This run uses the IHP SG13G2 PDK with a modified .lib file. The gates' delay, capacitance and power values were changed, so the results differ from those of the original IHP SG13G2. The other PDK files (.lef, .gds, wire RC) are unchanged.

### src/rtl/rgb2ycbcr_pipe.sv
// Three-stage streaming RGB -> full-range YCbCr converter with run-time BT.601/BT.709
// selection latched on vs rising edges, plus per-line pixel and per-frame line counters.
module rgb2ycbcr_pipe #(
    parameter int COLORDEPTH = 8,
    parameter int CNTW       = 12
) (
    input  logic                    clk,
    input  logic                    rst,
    input  logic [3*COLORDEPTH-1:0] rgb_i,
    input  logic                    dv_i,
    input  logic                    hs_i,
    input  logic                    vs_i,
    input  logic                    mode_i,
    output logic [COLORDEPTH-1:0]   y_o,
    output logic [COLORDEPTH-1:0]   cb_o,
    output logic [COLORDEPTH-1:0]   cr_o,
    output logic                    dv_o,
    output logic                    hs_o,
    output logic                    vs_o,
    output logic                    line_end,
    output logic [CNTW-1:0]         px_cnt_o,
    output logic [CNTW-1:0]         line_cnt_o,
    output logic                    mode_o
);

    localparam int ACCW = COLORDEPTH + 11;
    localparam int CW   = 9;

    localparam logic signed [ACCW-1:0] RND  = {{(ACCW-8){1'b0}}, 8'h80};
    localparam logic signed [ACCW-1:0] OFS  = {{(ACCW-COLORDEPTH-8){1'b0}}, 1'b1, {(COLORDEPTH+7){1'b0}}};
    localparam logic signed [ACCW-1:0] MAXV = {{(ACCW-COLORDEPTH){1'b0}}, {COLORDEPTH{1'b1}}};

    // Coefficient order: Y(R,G,B), Cb(R,G,B), Cr(R,G,B).
    localparam logic signed [CW-1:0] K601 [9] = '{9'sd77, 9'sd150, 9'sd29,
                                                  -9'sd43, -9'sd85, 9'sd128,
                                                  9'sd128, -9'sd107, -9'sd21};
    localparam logic signed [CW-1:0] K709 [9] = '{9'sd54, 9'sd183, 9'sd19,
                                                  -9'sd29, -9'sd99, 9'sd128,
                                                  9'sd128, -9'sd116, -9'sd12};

    function automatic logic signed [ACCW-1:0] mulc(input logic [COLORDEPTH-1:0] c,
                                                    input logic signed [CW-1:0] k);
        logic signed [ACCW-1:0] a;
        logic signed [ACCW-1:0] b;
        a = $signed({{(ACCW-COLORDEPTH){1'b0}}, c});
        b = {{(ACCW-CW){k[CW-1]}}, k};
        return a * b;
    endfunction

    function automatic logic [COLORDEPTH-1:0] clamp(input logic signed [ACCW-1:0] v);
        if (v[ACCW-1])
            return '0;
        else if (v > MAXV)
            return '1;
        else
            return v[COLORDEPTH-1:0];
    endfunction

    // S1: registered inputs; mode_s1_q doubles as the active coefficient set.
    logic [3*COLORDEPTH-1:0] rgb_s1_q;
    logic                    dv_s1_q, hs_s1_q, vs_s1_q, mode_s1_q, mode_s1_d;
    logic                    vs_rise;

    // S2: products
    logic signed [ACCW-1:0]  prod_q [9];
    logic signed [ACCW-1:0]  prod_d [9];
    logic [COLORDEPTH-1:0]   comp [3];
    logic                    dv_s2_q, hs_s2_q, vs_s2_q, mode_s2_q;

    // S3: outputs
    logic signed [ACCW-1:0]  sum_y, sum_cb, sum_cr;
    logic [COLORDEPTH-1:0]   y_q, cb_q, cr_q, y_d, cb_d, cr_d;
    logic                    dv_o_q, hs_o_q, vs_o_q, mode_o_q;
    logic                    line_end_q, line_end_d;
    logic [CNTW-1:0]         px_cnt_q, px_cnt_d, line_cnt_q, line_cnt_d;

    always_comb begin
        vs_rise   = vs_i & ~vs_s1_q;
        mode_s1_d = vs_rise ? mode_i : mode_s1_q;
    end

    always_comb begin
        comp[0] = rgb_s1_q[3*COLORDEPTH-1:2*COLORDEPTH];
        comp[1] = rgb_s1_q[2*COLORDEPTH-1:COLORDEPTH];
        comp[2] = rgb_s1_q[COLORDEPTH-1:0];
        for (int i = 0; i < 9; i++)
            prod_d[i] = mulc(comp[i % 3], mode_s1_q ? K709[i] : K601[i]);
    end

    always_comb begin
        sum_y  = prod_q[0] + prod_q[1] + prod_q[2] + RND;
        sum_cb = prod_q[3] + prod_q[4] + prod_q[5] + OFS + RND;
        sum_cr = prod_q[6] + prod_q[7] + prod_q[8] + OFS + RND;
        y_d    = dv_s2_q ? clamp(sum_y  >>> 8) : '0;
        cb_d   = dv_s2_q ? clamp(sum_cb >>> 8) : '0;
        cr_d   = dv_s2_q ? clamp(sum_cr >>> 8) : '0;
    end

    // Counters are computed from the stream entering the output register.
    always_comb begin
        line_end_d = dv_o_q & ~dv_s2_q;
        px_cnt_d   = px_cnt_q;
        if (dv_s2_q) begin
            if (!dv_o_q)
                px_cnt_d = '0;
            else if (px_cnt_q != '1)
                px_cnt_d = px_cnt_q + 1'b1;
        end
        line_cnt_d = line_cnt_q;
        if (vs_s2_q && !vs_o_q)
            line_cnt_d = '0;
        else if (line_end_d && line_cnt_q != '1)
            line_cnt_d = line_cnt_q + 1'b1;
    end

    always_ff @(posedge clk) begin
        if (rst) begin
            rgb_s1_q   <= '0;
            dv_s1_q    <= 1'b0;
            hs_s1_q    <= 1'b0;
            vs_s1_q    <= 1'b0;
            mode_s1_q  <= 1'b0;
            prod_q     <= '{default: '0};
            dv_s2_q    <= 1'b0;
            hs_s2_q    <= 1'b0;
            vs_s2_q    <= 1'b0;
            mode_s2_q  <= 1'b0;
            y_q        <= '0;
            cb_q       <= '0;
            cr_q       <= '0;
            dv_o_q     <= 1'b0;
            hs_o_q     <= 1'b0;
            vs_o_q     <= 1'b0;
            mode_o_q   <= 1'b0;
            line_end_q <= 1'b0;
            px_cnt_q   <= '0;
            line_cnt_q <= '0;
        end else begin
            rgb_s1_q   <= rgb_i;
            dv_s1_q    <= dv_i;
            hs_s1_q    <= hs_i;
            vs_s1_q    <= vs_i;
            mode_s1_q  <= mode_s1_d;
            prod_q     <= prod_d;
            dv_s2_q    <= dv_s1_q;
            hs_s2_q    <= hs_s1_q;
            vs_s2_q    <= vs_s1_q;
            mode_s2_q  <= mode_s1_q;
            y_q        <= y_d;
            cb_q       <= cb_d;
            cr_q       <= cr_d;
            dv_o_q     <= dv_s2_q;
            hs_o_q     <= hs_s2_q;
            vs_o_q     <= vs_s2_q;
            mode_o_q   <= mode_s2_q;
            line_end_q <= line_end_d;
            px_cnt_q   <= px_cnt_d;
            line_cnt_q <= line_cnt_d;
        end
    end

    assign y_o        = y_q;
    assign cb_o       = cb_q;
    assign cr_o       = cr_q;
    assign dv_o       = dv_o_q;
    assign hs_o       = hs_o_q;
    assign vs_o       = vs_o_q;
    assign mode_o     = mode_o_q;
    assign line_end   = line_end_q;
    assign px_cnt_o   = px_cnt_q;
    assign line_cnt_o = line_cnt_q;

endmodule

### config.mk
export PLATFORM = ihp-sg13g2
export DESIGN_NAME = rgb2ycbcr_pipe
export DESIGN_NICKNAME = d
export VERILOG_FILES = /design/src/rtl/rgb2ycbcr_pipe.sv
export SDC_FILE = /design/constraint.sdc
export NUM_CORES = 1
export LEC_CHECK = 0
export BUFFER_PORTS_ARGS = -buffer_cell sg13g2_buf_2
export CORE_MARGIN = 24
export CORE_UTILIZATION = 42
export DETAILED_ROUTE_END_ITERATION = 6
export LIB_FILES = /design/modified/sg13g2_stdcell_typ_1p20V_25C.lib
export PLACE_DENSITY = 0.57
export REMOVE_ABC_BUFFERS = 1
export SLEW_MARGIN = 20
export SYNTH_ARGS = -nofsm -noshare
export SYNTH_HDL_FRONTEND = slang
export SYNTH_SLANG_ARGS = --single-unit
### constraint.sdc
create_clock -name clk -period 4.26 [get_ports clk]
set_input_delay 0.852 -clock clk [delete_from_list [all_inputs] [get_ports clk]]
set_output_delay 0.852 -clock clk [all_outputs]
set_load 0.005 [all_outputs]
### ihp-sg13g2_excerpts/config.mk
# From ihp-sg13g2/config.mk (excerpt)
# The design's config.mk overrides what is set with ?=.
export DONT_USE_CELLS += \
sg13g2_lgcp_1 \
sg13g2_sighold \
sg13g2_slgcp_1 \
sg13g2_dfrbp_2
export IO_PLACER_V ?= Metal2
export IO_PLACER_H ?= Metal3
export CORE_MARGIN ?= 17.5
export PLACE_DENSITY ?= 0.65
export MIN_ROUTING_LAYER    ?= Metal2
export MAX_ROUTING_LAYER    ?= Metal5
### ihp-sg13g2_excerpts/tech.lef
# From ihp-sg13g2/lef/sg13g2_tech.lef (excerpt)
LAYER Metal1
  TYPE ROUTING ;
  DIRECTION HORIZONTAL ;
  PITCH 0.42 ;
  WIDTH 0.16 ;
END Metal1
LAYER Metal2
  TYPE ROUTING ;
  DIRECTION VERTICAL ;
  PITCH 0.48 ;
  WIDTH 0.20 ;
END Metal2
LAYER Metal3
  TYPE ROUTING ;
  DIRECTION HORIZONTAL ;
  PITCH 0.42 ;
  WIDTH 0.20 ;
END Metal3
LAYER Metal4
  TYPE ROUTING ;
  DIRECTION VERTICAL ;
  PITCH 0.48 ;
  WIDTH 0.20 ;
END Metal4
LAYER Metal5
  TYPE ROUTING ;
  DIRECTION HORIZONTAL ;
  PITCH 0.42 ;
  WIDTH 0.20 ;
END Metal5
# From ihp-sg13g2/lef/sg13g2_stdcell.lef (excerpt)
SITE CoreSite
  CLASS CORE ;
  SIZE 0.48 BY 3.78 ;
END CoreSite
### ihp-sg13g2_excerpts/setRC.tcl
# From ihp-sg13g2/setRC.tcl (excerpt)
# kohm/um and pF/um, for estimates until the routed wires are extracted.
set_layer_rc -layer Metal2 -resistance 2.53519E-03 -capacitance 1.69121E-04
set_layer_rc -layer Metal3 -resistance 1.54329E-03 -capacitance 1.82832E-04
set_layer_rc -layer Metal4 -resistance 6.31424E-04 -capacitance 1.66454E-04
set_layer_rc -layer Metal5 -resistance 6.84051E-04 -capacitance 8.57431E-05
set_wire_rc -signal -resistance 2.07259E-03 -capacitance 1.73072E-04
set_wire_rc -clock -resistance 2.48603E-03 -capacitance 1.44812E-04
### ihp-sg13g2_excerpts/modified/cells.lib
/* Modified .lib (not the original IHP SG13G2 values) */
/* An excerpt, not the whole library; the values are the modified ones that the flow read. It holds,
   for a selection of cell families, the type with the most instances after synthesis. It also
   covers part of the worst setup path after layout. Some of that path's arcs have their delay
   table, with only the index points near the path's slews and loads. Where several tables fit an
   arc's edges, the slowest sets its delay; tables that set no delay on this path are left out. The
   other tables are samples, cut to their first index points. Other cells, attributes and tables are
   omitted. */
/* /design/modified/sg13g2_stdcell_typ_1p20V_25C.lib (modified) */
library (sg13g2_stdcell_typ_1p20V_25C) {
  delay_model : table_lookup;
  capacitive_load_unit (1,pf);
  leakage_power_unit : "1pW";
  time_unit : "1ns";
  voltage_unit : "1V";
  nom_voltage : 1.2;
  power_lut_template (POWER_7x7ds1) {
    variable_1 : input_transition_time;
    variable_2 : total_output_net_capacitance;
  }
  lu_table_template (TIMING_DELAY_7x7ds1) {
    variable_1 : input_net_transition;
    variable_2 : total_output_net_capacitance;
  }
  power_lut_template (passive_POWER_7x1ds1) {
    variable_1 : input_transition_time;
  }
  cell (sg13g2_a21oi_1) {
    area : 9.072;
    cell_leakage_power : 250.705;
    pin (Y) {
      direction : "output";
      function : "!((A1*A2)+B1)";
      timing () {
        related_pin : "B1";
        timing_sense : negative_unate;
        timing_type : combinational;
        when : "(A1 * !A2)";
        cell_rise (TIMING_DELAY_7x7ds1) {
          index_1 ("0.0966, 0.174");
          index_2 ("0.0234, 0.039, 0.0648");
          values ( \
            "0.264268, 0.376892, 0.562594", \
            "0.305937, 0.419735, 0.605384" \
          );
        }
      }
    }
    pin (A1) {
      direction : "input";
      capacitance : 0.00289336;
    }
    pin (A2) {
      direction : "input";
      capacitance : 0.00292751;
    }
    pin (B1) {
      direction : "input";
      capacitance : 0.00276316;
    }
  }
  cell (sg13g2_and2_1) {
    area : 9.072;
    cell_leakage_power : 221.552;
    pin (X) {
      direction : "output";
      function : "(A*B)";
      timing () {
        related_pin : "B";
        timing_sense : positive_unate;
        timing_type : combinational;
        cell_rise (TIMING_DELAY_7x7ds1) {
          index_1 ("0.174, 0.3294");
          index_2 ("0.001, 0.0234");
          values ( \
            "0.0958308, 0.151078", \
            "0.119546, 0.176762" \
          );
        }
      }
    }
    pin (A) {
      direction : "input";
      capacitance : 0.00279682;
    }
    pin (B) {
      direction : "input";
      capacitance : 0.00278973;
    }
  }
  cell (sg13g2_buf_1) {
    area : 7.2576;
    cell_leakage_power : 135.69;
    pin (X) {
      direction : "output";
      function : "A";
      timing () {
        related_pin : "A";
        timing_sense : positive_unate;
        timing_type : combinational;
        cell_rise (TIMING_DELAY_7x7ds1) {
          index_1 ("0.0966, 0.174, 0.3294");
          index_2 ("0.0234, 0.039, 0.0648, 0.108");
          values ( \
            "0.146243, 0.189017, 0.259396, 0.377324", \
            "0.167363, 0.210056, 0.280553, 0.398323", \
            "0.19865, 0.241262, 0.311441, 0.429072" \
          );
        }
      }
    }
    pin (A) {
      direction : "input";
      capacitance : 0.0027387;
    }
  }
  cell (sg13g2_dfrbpq_1) {
    area : 48.9888;
    cell_leakage_power : 939.349;
    pin (Q) {
      direction : "output";
      function : "IQ";
      timing () {
        related_pin : "CLK";
        timing_sense : non_unate;
        timing_type : rising_edge;
        cell_rise (TIMING_DELAY_7x7ds1) {
          index_1 ("0.0186, 0.0966");
          index_2 ("0.0648, 0.108, 0.18");
          values ( \
            "0.276128, 0.374153, 0.537478", \
            "0.30721, 0.405299, 0.568728" \
          );
        }
      }
    }
    pin (CLK) {
      direction : "input";
      capacitance : 0.00288047;
      internal_power () {
        rise_power (passive_POWER_7x1ds1) {
          index_1 ("0.0186, 0.0966");
          values ( \
            "0.0108259, 0.0104473" \
          );
        }
      }
    }
    pin (D) {
      direction : "input";
      capacitance : 0.0014764;
    }
    pin (RESET_B) {
      direction : "input";
      capacitance : 0.00529013;
    }
    ff (IQ,IQN) {
      clear : "RESET_B'";
      clocked_on : "CLK";
      next_state : "D";
    }
  }
  cell (sg13g2_inv_1) {
    area : 5.4432;
    cell_leakage_power : 94.5048;
    pin (Y) {
      direction : "output";
      function : "!(A)";
      timing () {
        related_pin : "A";
        timing_sense : negative_unate;
        timing_type : combinational;
        cell_fall (TIMING_DELAY_7x7ds1) {
          index_1 ("0.174, 0.3294, 0.6408");
          index_2 ("0.001, 0.0234");
          values ( \
            "0.0635126, 0.191388", \
            "0.0805998, 0.255578", \
            "0.104034, 0.350396" \
          );
        }
      }
    }
    pin (A) {
      direction : "input";
      capacitance : 0.00387106;
    }
  }
  cell (sg13g2_mux2_1) {
    area : 18.144;
    cell_leakage_power : 396.606;
    pin (X) {
      direction : "output";
      function : "(!S*A0)+(S*A1)";
      timing () {
        related_pin : "A0";
        timing_sense : positive_unate;
        timing_type : combinational;
        cell_rise (TIMING_DELAY_7x7ds1) {
          index_1 ("0.0186, 0.0966");
          index_2 ("0.001, 0.0234");
          values ( \
            "0.0902045, 0.170837", \
            "0.130753, 0.211765" \
          );
        }
      }
    }
    pin (A0) {
      direction : "input";
      capacitance : 0.00339227;
    }
    pin (A1) {
      direction : "input";
      capacitance : 0.00351922;
    }
    pin (S) {
      direction : "input";
      capacitance : 0.00616138;
    }
  }
  cell (sg13g2_nand2_1) {
    area : 7.2576;
    cell_leakage_power : 150.304;
    pin (Y) {
      direction : "output";
      function : "!(A*B)";
      timing () {
        related_pin : "A";
        timing_sense : negative_unate;
        timing_type : combinational;
        cell_rise (TIMING_DELAY_7x7ds1) {
          index_1 ("0.0186, 0.0966");
          index_2 ("0.001, 0.0234");
          values ( \
            "0.0168113, 0.0642766", \
            "0.0323421, 0.0958396" \
          );
        }
      }
    }
    pin (A) {
      direction : "input";
      capacitance : 0.00279935;
    }
    pin (B) {
      direction : "input";
      capacitance : 0.00288878;
    }
  }
  cell (sg13g2_nor2_1) {
    area : 7.2576;
    cell_leakage_power : 114.434;
    pin (Y) {
      direction : "output";
      function : "!(A+B)";
      timing () {
        related_pin : "B";
        timing_sense : negative_unate;
        timing_type : combinational;
        cell_rise (TIMING_DELAY_7x7ds1) {
          index_1 ("0.0186, 0.0966, 0.174");
          index_2 ("0.001, 0.0234");
          values ( \
            "0.0326082, 0.154453", \
            "0.0536528, 0.186933", \
            "0.0650203, 0.217533" \
          );
        }
      }
    }
    pin (A) {
      direction : "input";
      capacitance : 0.00434817;
    }
    pin (B) {
      direction : "input";
      capacitance : 0.00417426;
    }
  }
  cell (sg13g2_o21ai_1) {
    area : 9.072;
    cell_leakage_power : 181.095;
    pin (Y) {
      direction : "output";
      function : "!((A1+A2)*B1)";
      timing () {
        related_pin : "B1";
        timing_sense : negative_unate;
        timing_type : combinational;
        when : "(!A1 * A2)";
        cell_rise (TIMING_DELAY_7x7ds1) {
          index_1 ("0.0966, 0.174");
          index_2 ("0.001, 0.0234");
          values ( \
            "0.0509918, 0.150201", \
            "0.0637625, 0.187119" \
          );
        }
      }
      internal_power () {
        related_pin : "B1";
        rise_power (POWER_7x7ds1) {
          index_1 ("0.0186, 0.0966, 0.174");
          index_2 ("0.001, 0.0234");
          values ( \
            "0.00155353, 0.00202463", \
            "0.00141284, 0.00180812", \
            "0.00154886, 0.00167542" \
          );
        }
      }
    }
    pin (A1) {
      direction : "input";
      capacitance : 0.00401214;
    }
    pin (A2) {
      direction : "input";
      capacitance : 0.00397531;
    }
    pin (B1) {
      direction : "input";
      capacitance : 0.00381946;
    }
  }
  cell (sg13g2_or2_1) {
    area : 9.072;
    cell_leakage_power : 214.854;
    pin (X) {
      direction : "output";
      function : "(A+B)";
      timing () {
        related_pin : "A";
        timing_sense : positive_unate;
        timing_type : combinational;
        cell_rise (TIMING_DELAY_7x7ds1) {
          index_1 ("0.0186, 0.0966, 0.174");
          index_2 ("0.001, 0.0234, 0.039");
          values ( \
            "0.043966, 0.095426, 0.129304", \
            "0.0729537, 0.124822, 0.158741", \
            "0.0916477, 0.144194, 0.178081" \
          );
        }
      }
    }
    pin (A) {
      direction : "input";
      capacitance : 0.00311063;
    }
    pin (B) {
      direction : "input";
      capacitance : 0.00289437;
    }
  }
  cell (sg13g2_tiehi) {
    area : 7.2576;
    cell_leakage_power : 128.326;
    pin (L_HI) {
      direction : "output";
      function : "1";
    }
  }
  cell (sg13g2_xnor2_1) {
    area : 14.5152;
    cell_leakage_power : 500.551;
    pin (Y) {
      direction : "output";
      function : "!(A^B)";
      timing () {
        related_pin : "A";
        timing_sense : non_unate;
        timing_type : combinational;
        cell_rise (TIMING_DELAY_7x7ds1) {
          index_1 ("0.0186, 0.0966, 0.174");
          index_2 ("0.001, 0.0234");
          values ( \
            "0.0353575, 0.12117", \
            "0.0532596, 0.142079", \
            "0.0643807, 0.160139" \
          );
        }
      }
      internal_power () {
        related_pin : "B";
        rise_power (POWER_7x7ds1) {
          index_1 ("0.0186, 0.0966, 0.174");
          index_2 ("0.001, 0.0234");
          values ( \
            "0.00843194, 0.0083969", \
            "0.00807452, 0.00824163", \
            "0.00808043, 0.0082564" \
          );
        }
      }
    }
    pin (A) {
      direction : "input";
      capacitance : 0.00579044;
    }
    pin (B) {
      direction : "input";
      capacitance : 0.00524096;
    }
  }
}
The following results are with the modified .lib, not the original.
**After elaboration in Yosys (flattened, before gate mapping)**

Cells that the tools add are included.

- Bits in registers: 256
- Bits in latches: 0
- Memory bits (writable): 0
- ROM bits: 0
- Bits of input ports: 30
- Output and inout port bits: 53
- Logic and storage cells: 80
- Memories kept: 0

- Add/sub/neg operators: 13
- $mul: 7
- Divide/modulo/power cells: 0
- Magnitude comparators: 3
- Equal/unequal tests: 3
- Shift operators: 0
- Muxes and demuxes: 12
- Bitwise logic cells: 4
- Reductions and logical operators: 8

Operator list:

| cell | count |
|---|---|
| adder 19 bit | 6 |
| adder 19 x 9 -> 19 bit (second input constant) | 3 |
| adder 19 x 17 -> 19 bit (second input constant) | 2 |
| multiplier 9 x 8 -> 17 bit | 2 |
| greater-than comparator 11 x 9 -> 1 bit (second input constant) | 3 |
| adder 12 x 1 -> 12 bit (second input constant) | 2 |
| two-way mux 12 bit | 2 |
| two-way mux 8 bit | 3 |
| inequality test 12 bit (second input constant) | 2 |
| two-way mux 6 bit | 3 |
| multiplier 8 x 8 -> 16 bit | 1 |
| multiplier 9 x 7 -> 16 bit | 1 |
| multiplier 8 x 7 -> 15 bit | 1 |
| multiplier 9 x 6 -> 15 bit | 1 |
| multiplier 8 x 5 -> 13 bit | 1 |
| two-way mux 5 bit | 2 |
| OR reduction 3 bit | 3 |
| two-way mux 7 bit | 1 |
| two-way mux 4 bit | 1 |
| AND 1 bit | 2 |
| logical AND 1 bit | 2 |
| inequality test 2 x 1 -> 1 bit (second input constant) | 1 |
| inverter 1 bit | 2 |
| AND reduction 2 bit | 1 |
| other kinds (2) | 2 |

**Logic depth before layout (Yosys ltp)**

- Depth in word-level cells: 6
- Gate-level depth with buffers: 19
- Depth with buffers taken out: 12

**Worst setup path after synthesis**

Ideal clock, no wire load.

- Path kind: reg-to-reg
- Start point: reg rgb_s1_q[10] (netlist: comp[10])
- End point: reg prod_q[144] in the netlist's numbering
- Library setup time: 0.119 ns
- Arrival time: 1.940 ns
- Slack: 2.201 ns
- Cell stages (with the launch flop): 15
- Buffers on the path: 2
- Period minus slack after synthesis: 2.059 ns
- Cell sequence: dfrbpq_1 -> buf_8 -> and2_1 -> buf_4 -> mux2_2 -> mux2_2 -> a21o_1 -> and2_1 -> a221oi_1 -> nor2_2 -> xnor2_1 -> o21ai_1 -> a21oi_2 -> or2_1 -> a221oi_1

- Longest elaborated chain between the ends: 1

RTL lines:

| item | RTL line | text |
|---|---|---|
| from (decl) | 60 | `logic [3*COLORDEPTH-1:0] rgb_s1_q;` |
| from (signal assigned) | 139 | `rgb_s1_q <= rgb_i;` |
| multiplier 8 x 8 -> 16 bit | 47 | `return a * b;` |
| to (signal assigned) | 144 | `prod_q <= prod_d;` |
| to (decl) | 65 | `logic signed [ACCW-1:0] prod_q [9];` |

No other way between the ends.
A chain may end at the register's enable or synchronous reset.

**Final worst setup path**

- Start point: reg mode_s1_q
- End point: reg prod_q[126] in the netlist's numbering

- Longest elaborated chain between the ends: 2

RTL lines:

| item | RTL line | text |
|---|---|---|
| from (decl) | 61 | `logic dv_s1_q, hs_s1_q, vs_s1_q, mode_s1_q, mode_s1_d;` |
| from (signal assigned) | 143 | `mode_s1_q <= mode_s1_d;` |
| two-way mux 4 bit | 87 | `prod_d[i] = mulc(comp[i % 3], mode_s1_q ? K709[i] : K601[i]);` |
| multiplier 8 x 5 -> 13 bit | 47 |  |

No other way between the ends.

**Cells and area after synthesis, for the excerpt's cell types**

Cells by type:

| library cell | count | area of all instances (um2) |
|---|---|---|
| nor2_1 | 379 | 2750.6 |
| o21ai_1 | 338 | 3066.3 |
| nand2_1 | 308 | 2235.3 |
| xnor2_1 | 296 | 4296.5 |
| a21oi_1 | 250 | 2268.0 |
| dfrbpq_1 | 203 | 9944.7 |
| buf_1 | 149 | 1081.4 |
| and2_1 | 86 | 780.2 |
| inv_1 | 71 | 386.5 |
| or2_1 | 56 | 508.0 |
| mux2_1 | 44 | 798.3 |
| tiehi | 1 | 7.3 |
| types not in the excerpt (30) | 1010 | 11869.4 |
| all cells | 3191 | 39992.6 |

**Worst setup path after layout, arc by arc**

With extracted wires. A load is pins plus wire; the timer also models wire resistance, so a delay can differ from the table's value at that load.

- Path kind: reg-to-reg
- Launch clock arrival: 0.2784 ns

Arc by arc:

| library cell | timing arc | edge in and out | wire delay to the input (ns) | input transition (ns) | load (pF) | cell delay (ns) | output arrival (ns) |
|---|---|---|---|---|---|---|---|
| dfrbpq_1 | CLK -> Q | rise -> rise | 0.0000 | 0.0313 | 0.0727 | 0.2982 | 0.5765 |
| buf_1 | A -> X | rise -> rise | 0.0012 | 0.2441 | 0.0528 | 0.2613 | 0.8391 |
| buf_1 | A -> X | rise -> rise | 0.0013 | 0.2158 | 0.0408 | 0.2227 | 1.0630 |
| buf_1 | A -> X | rise -> rise | 0.0008 | 0.1686 | 0.0354 | 0.1985 | 1.2624 |
| buf_1 | A -> X | rise -> rise | 0.0005 | 0.1472 | 0.0363 | 0.1951 | 1.4579 |
| a221oi_1 | C1 -> Y | rise -> fall | 0.0004 | 0.1505 | 0.0092 | 0.1140 | 1.5724 |
| a21oi_1 | B1 -> Y | fall -> rise | 0.0001 | 0.1540 | 0.0352 | 0.3804 | 1.9529 |
| inv_1 | A -> Y | rise -> fall | 0.0006 | 0.3877 | 0.0086 | 0.1490 | 2.1025 |
| o21ai_1 | B1 -> Y | fall -> rise | 0.0000 | 0.1155 | 0.0192 | 0.1392 | 2.2417 |
| and2_1 | B -> X | rise -> rise | 0.0003 | 0.2226 | 0.0042 | 0.1111 | 2.3532 |
| a21oi_1 | A2 -> Y | rise -> fall | 0.0000 | 0.0274 | 0.0101 | 0.1062 | 2.4595 |
| nor4_1 | A -> Y | fall -> rise | 0.0001 | 0.0977 | 0.0135 | 0.2672 | 2.7268 |
| nor2_1 | B -> Y | rise -> fall | 0.0002 | 0.2544 | 0.0109 | 0.1050 | 2.8320 |
| nor2_1 | B -> Y | fall -> rise | 0.0001 | 0.0763 | 0.0135 | 0.1208 | 2.9529 |
| a221oi_1 | B1 -> Y | rise -> fall | 0.0001 | 0.1279 | 0.0046 | 0.1285 | 3.0815 |
| nor2_1 | B -> Y | fall -> rise | 0.0000 | 0.1041 | 0.0026 | 0.0643 | 3.1458 |

- Arrival time: 3.1458 ns
- Required time: 4.4282 ns
- Slack: 1.2823 ns

The following results are with the modified .lib, not the original.
==> impl_metrics.toml <==
[die]
rows = 80
initial_utilization_pct = 42.9
die_w_um = 357
pin_count = 83
num_tap_cells = 0
dieArea_mm2 = 0.127
die_y_um = 357
core_region_area_mm2 = 0.0932

[setup_path]
critPathMaxStageDelay_ps = 380
crit_fanout = 8
crit_required_ps = 4430
critical_path_arrival_ps = 3150
path_common_cell = "buf_1"
cp_cell_sequence = "buf_1 -> buf_1 -> buf_1 -> buf_1 -> a221oi_1 -> a21oi_1 -> inv_1 -> o21ai_1 -> and2_1 -> a21oi_1 -> nor4_1 -> nor2_1 -> nor2_1 -> a221oi_1 -> nor2_1"
worstSetupStartpointType = "register"
path_class = "register to register"
worstSetupEndpointType = "register"
cp_slowest_cell = "a21oi_1"

[yosys]
ys_types = 42
synth_area_per_cell_um2 = 12.5
ys_seq_area_share_pct = 24.9
synth_area_leaders = "dfrbpq_1 25%, xnor2_1 11%, o21ai_1 7.7%"
synth_largest_area_cell = "dfrbpq_1"
synth_top_area_share_pct = 24.9
synthesis.instances = 3191
syn_area_mm2 = 0.0400
ys_warn_count = 1
synth-seq-cells = 203

[global_route]
grt_pass1_wl_mm = 145
grt_start_max_net_pins = 9
grt-ovfl-total = 0
grt_antenna_before_repair = 0
grt_usage_pct = 9.43
first_global_vias = 21500

[clocking]
cts_tree = "built"
cts_hold_buffers = 0
clock_path_buffers = 3
htree_levels = 2
cts_setup_buffers = 0
cts_resized = 0
cts_num_sinks = 203
cts-root-buf = "buf_16"
clk_pin_slew_ps = 30
numCtsBuffers = 31
clock_latency_ps = 280

[timing]
period_share_pct = 69.9
min_period_ps = 2980
drv_fanout = 0
slew_headroom_pct = 76.3
hold_violations = 0
finClkSkew_ps = 14.8
setup_viol_count_final = 0
timing.hold.ws_ps = 217
rsz0062_at_grt = "no"
slew_violations = 0
tightest_slew_ps = 594
finalSetupTns_ps = 0
fmax_mhz = 336

[power_and_ir_drop]
peakVddDrop_mv = 9.42
intPower_w = 0.00501
p_sw_w = 0.00224
total_power_w = 0.00726
power_density_mw_per_mm2 = 172
cellLeakagePower_nw = 7140
clock_power_share_pct = 27.3
p_seq_share_pct = 40.2
netSwitchingFraction_pct = 30.9
power_frac_comb_pct = 32.5

[placement]
place.gp.congestion = 0.529
dp_hpwl_mm = 77.4
placed_area_mm2 = 0.0406
io_buffers = 82

[layout]
syn2layout_area_growth_pct = 5.35
design_area_mm2 = 0.0421
drive_gt1_share_pct = 5.08
nets = 3477
antenna_cells = 0

[drt]
firstDrtPassIters = 5
via_count = 22200
avgRoutedWirePerCell_um = 27.4
wirelength_mm = 94.3
ant_nets = 0
via_per_inst = 6.44
first_iter_violations = 1556
route.detailed.drc = 0

[run_status]
outcome = "complete, no violations"

[flow_run]
cap_violations = 0

[hold_path]
hp-class = "register to register"
[Yosys cell counts (all sizes together)]
master  number
a21o        70
a21oi      264
a221oi      57
a22oi      108
and2        86
and3        27
and4         8
buf        315
dfrbpq     203
inv         84
mux2        47
mux4         2
nand2      313
nand2b      71
nand3       79
nand3b      20
nand4       16
nor2       388
nor2b      105
nor3       105
nor4        24
o21ai      338
or2         56
or3         17
or4          8
tiehi        1
xnor2      296
xor2        83
[area by class of cell]
| class | count | area, µm² |
|---|---|---|
| Sequential cell | 203 | 9940 |
| Clock buffer | 33 | 1500 |
| Tie cell | 203 | 1470 |
| Multi-Input combinational cell | 2588 | 26100 |
| Fill cell | 5918 | 51100 |
| Clock inverter | 1 | 10.9 |
| Inverter | 84 | 492 |
| Timing Repair Buffer | 336 | 2590 |
[state kept, by name (all words and copies together) (netlist names), 8 cells and up]
signal      flops
cb_o            8
comp           24
cr_o            8
line_cnt_o     12
prod_q        118
px_cnt_o       12
y_o             8
[power by group through the flow]
stage          logic (W)  registers, W  clock network (W)
4_1_cts          0.00234       0.00292            0.00201
3_5_place_dp     0.00233       0.00294                  0
5_1_grt          0.00260       0.00294            0.00208
2_1_floorplan    0.00175       0.00296                  0
3_3_place_gp     0.00229       0.00294                  0
6_report         0.00236       0.00292            0.00198
[metrics by stage]
stage / cells / utilization, % / worst slack [ps]
floorplan: 3078 / - / -545
global placement: 3414 / 43.6 / 1370
detailed placement: 3414 / 43.6 / 1330
CTS: 3448 / 45.2 / 1310
global route: 3448 / 45.2 / 1040
finish: 3448 / 45.2 / 1280
[per-layer routing]
metal	global-route usage, %	share of wire [%]	vias to the layer above	wire length, µm
Metal5	0	0.13	-	120
Metal4	0.179	4.8	10	4550
Metal3	15.5	46	810	43200
Metal2	22.7	49	10100	46500
Metal1	-	-	11200	-
[cells in the final DEF (no fill, tap or decap), types with 17 or more instances in the layout]
cell type and n:
xnor2_1 296, tiehi 203, o21ai_1 338, a221oi_1 57, nand2b_1 71, nand3_1 79
xor2_1 83, a22oi_1 108, nor4_1 20, nor2b_1 100, buf_16 33, nor3_1 101
and2_1 86, buf_2 83, nand3b_1 20, and3_1 27, or3_1 17, nand2_1 308
buf_1 253, a21o_1 69, a21oi_1 250, nor2_1 379, dfrbpq_1 203, mux2_1 44
or2_1 56, inv_1 71
[final timing paths]
| kind | start | to | slack (ps) | depth (start not counted) |
|---|---|---|---|---|
| setup reg to reg | mode_s1_q | prod_q[126] | 1280 | 15 |
| hold / removal | hs_s1_q | hs_s2_q | 220 | 1 |
| setup / recovery | mode_s1_q | prod_q[126] | 1280 | 15 |
| hold reg to reg | hs_s1_q | hs_s2_q | 220 | 1 |
[critical path: cells and delay by family (launching register included)]
family	cells	cell delay, ps
AOI/OAI and AO/OA	5	870
buffers and inverters	5	1030
DFF	1	300
and+or+nand+nor	5	670
[kinds of logic after synthesis]
kind of cell	after synthesis	synth area share, %
compound gates	837	21.1
xor+xnor	379	13.8
buf+inv	399	9.79
flops	203	24.9
mux	49	2.34
other cells	1	0.0181
simple gates	1323	28.2
(Power assumes the default switching activity.)
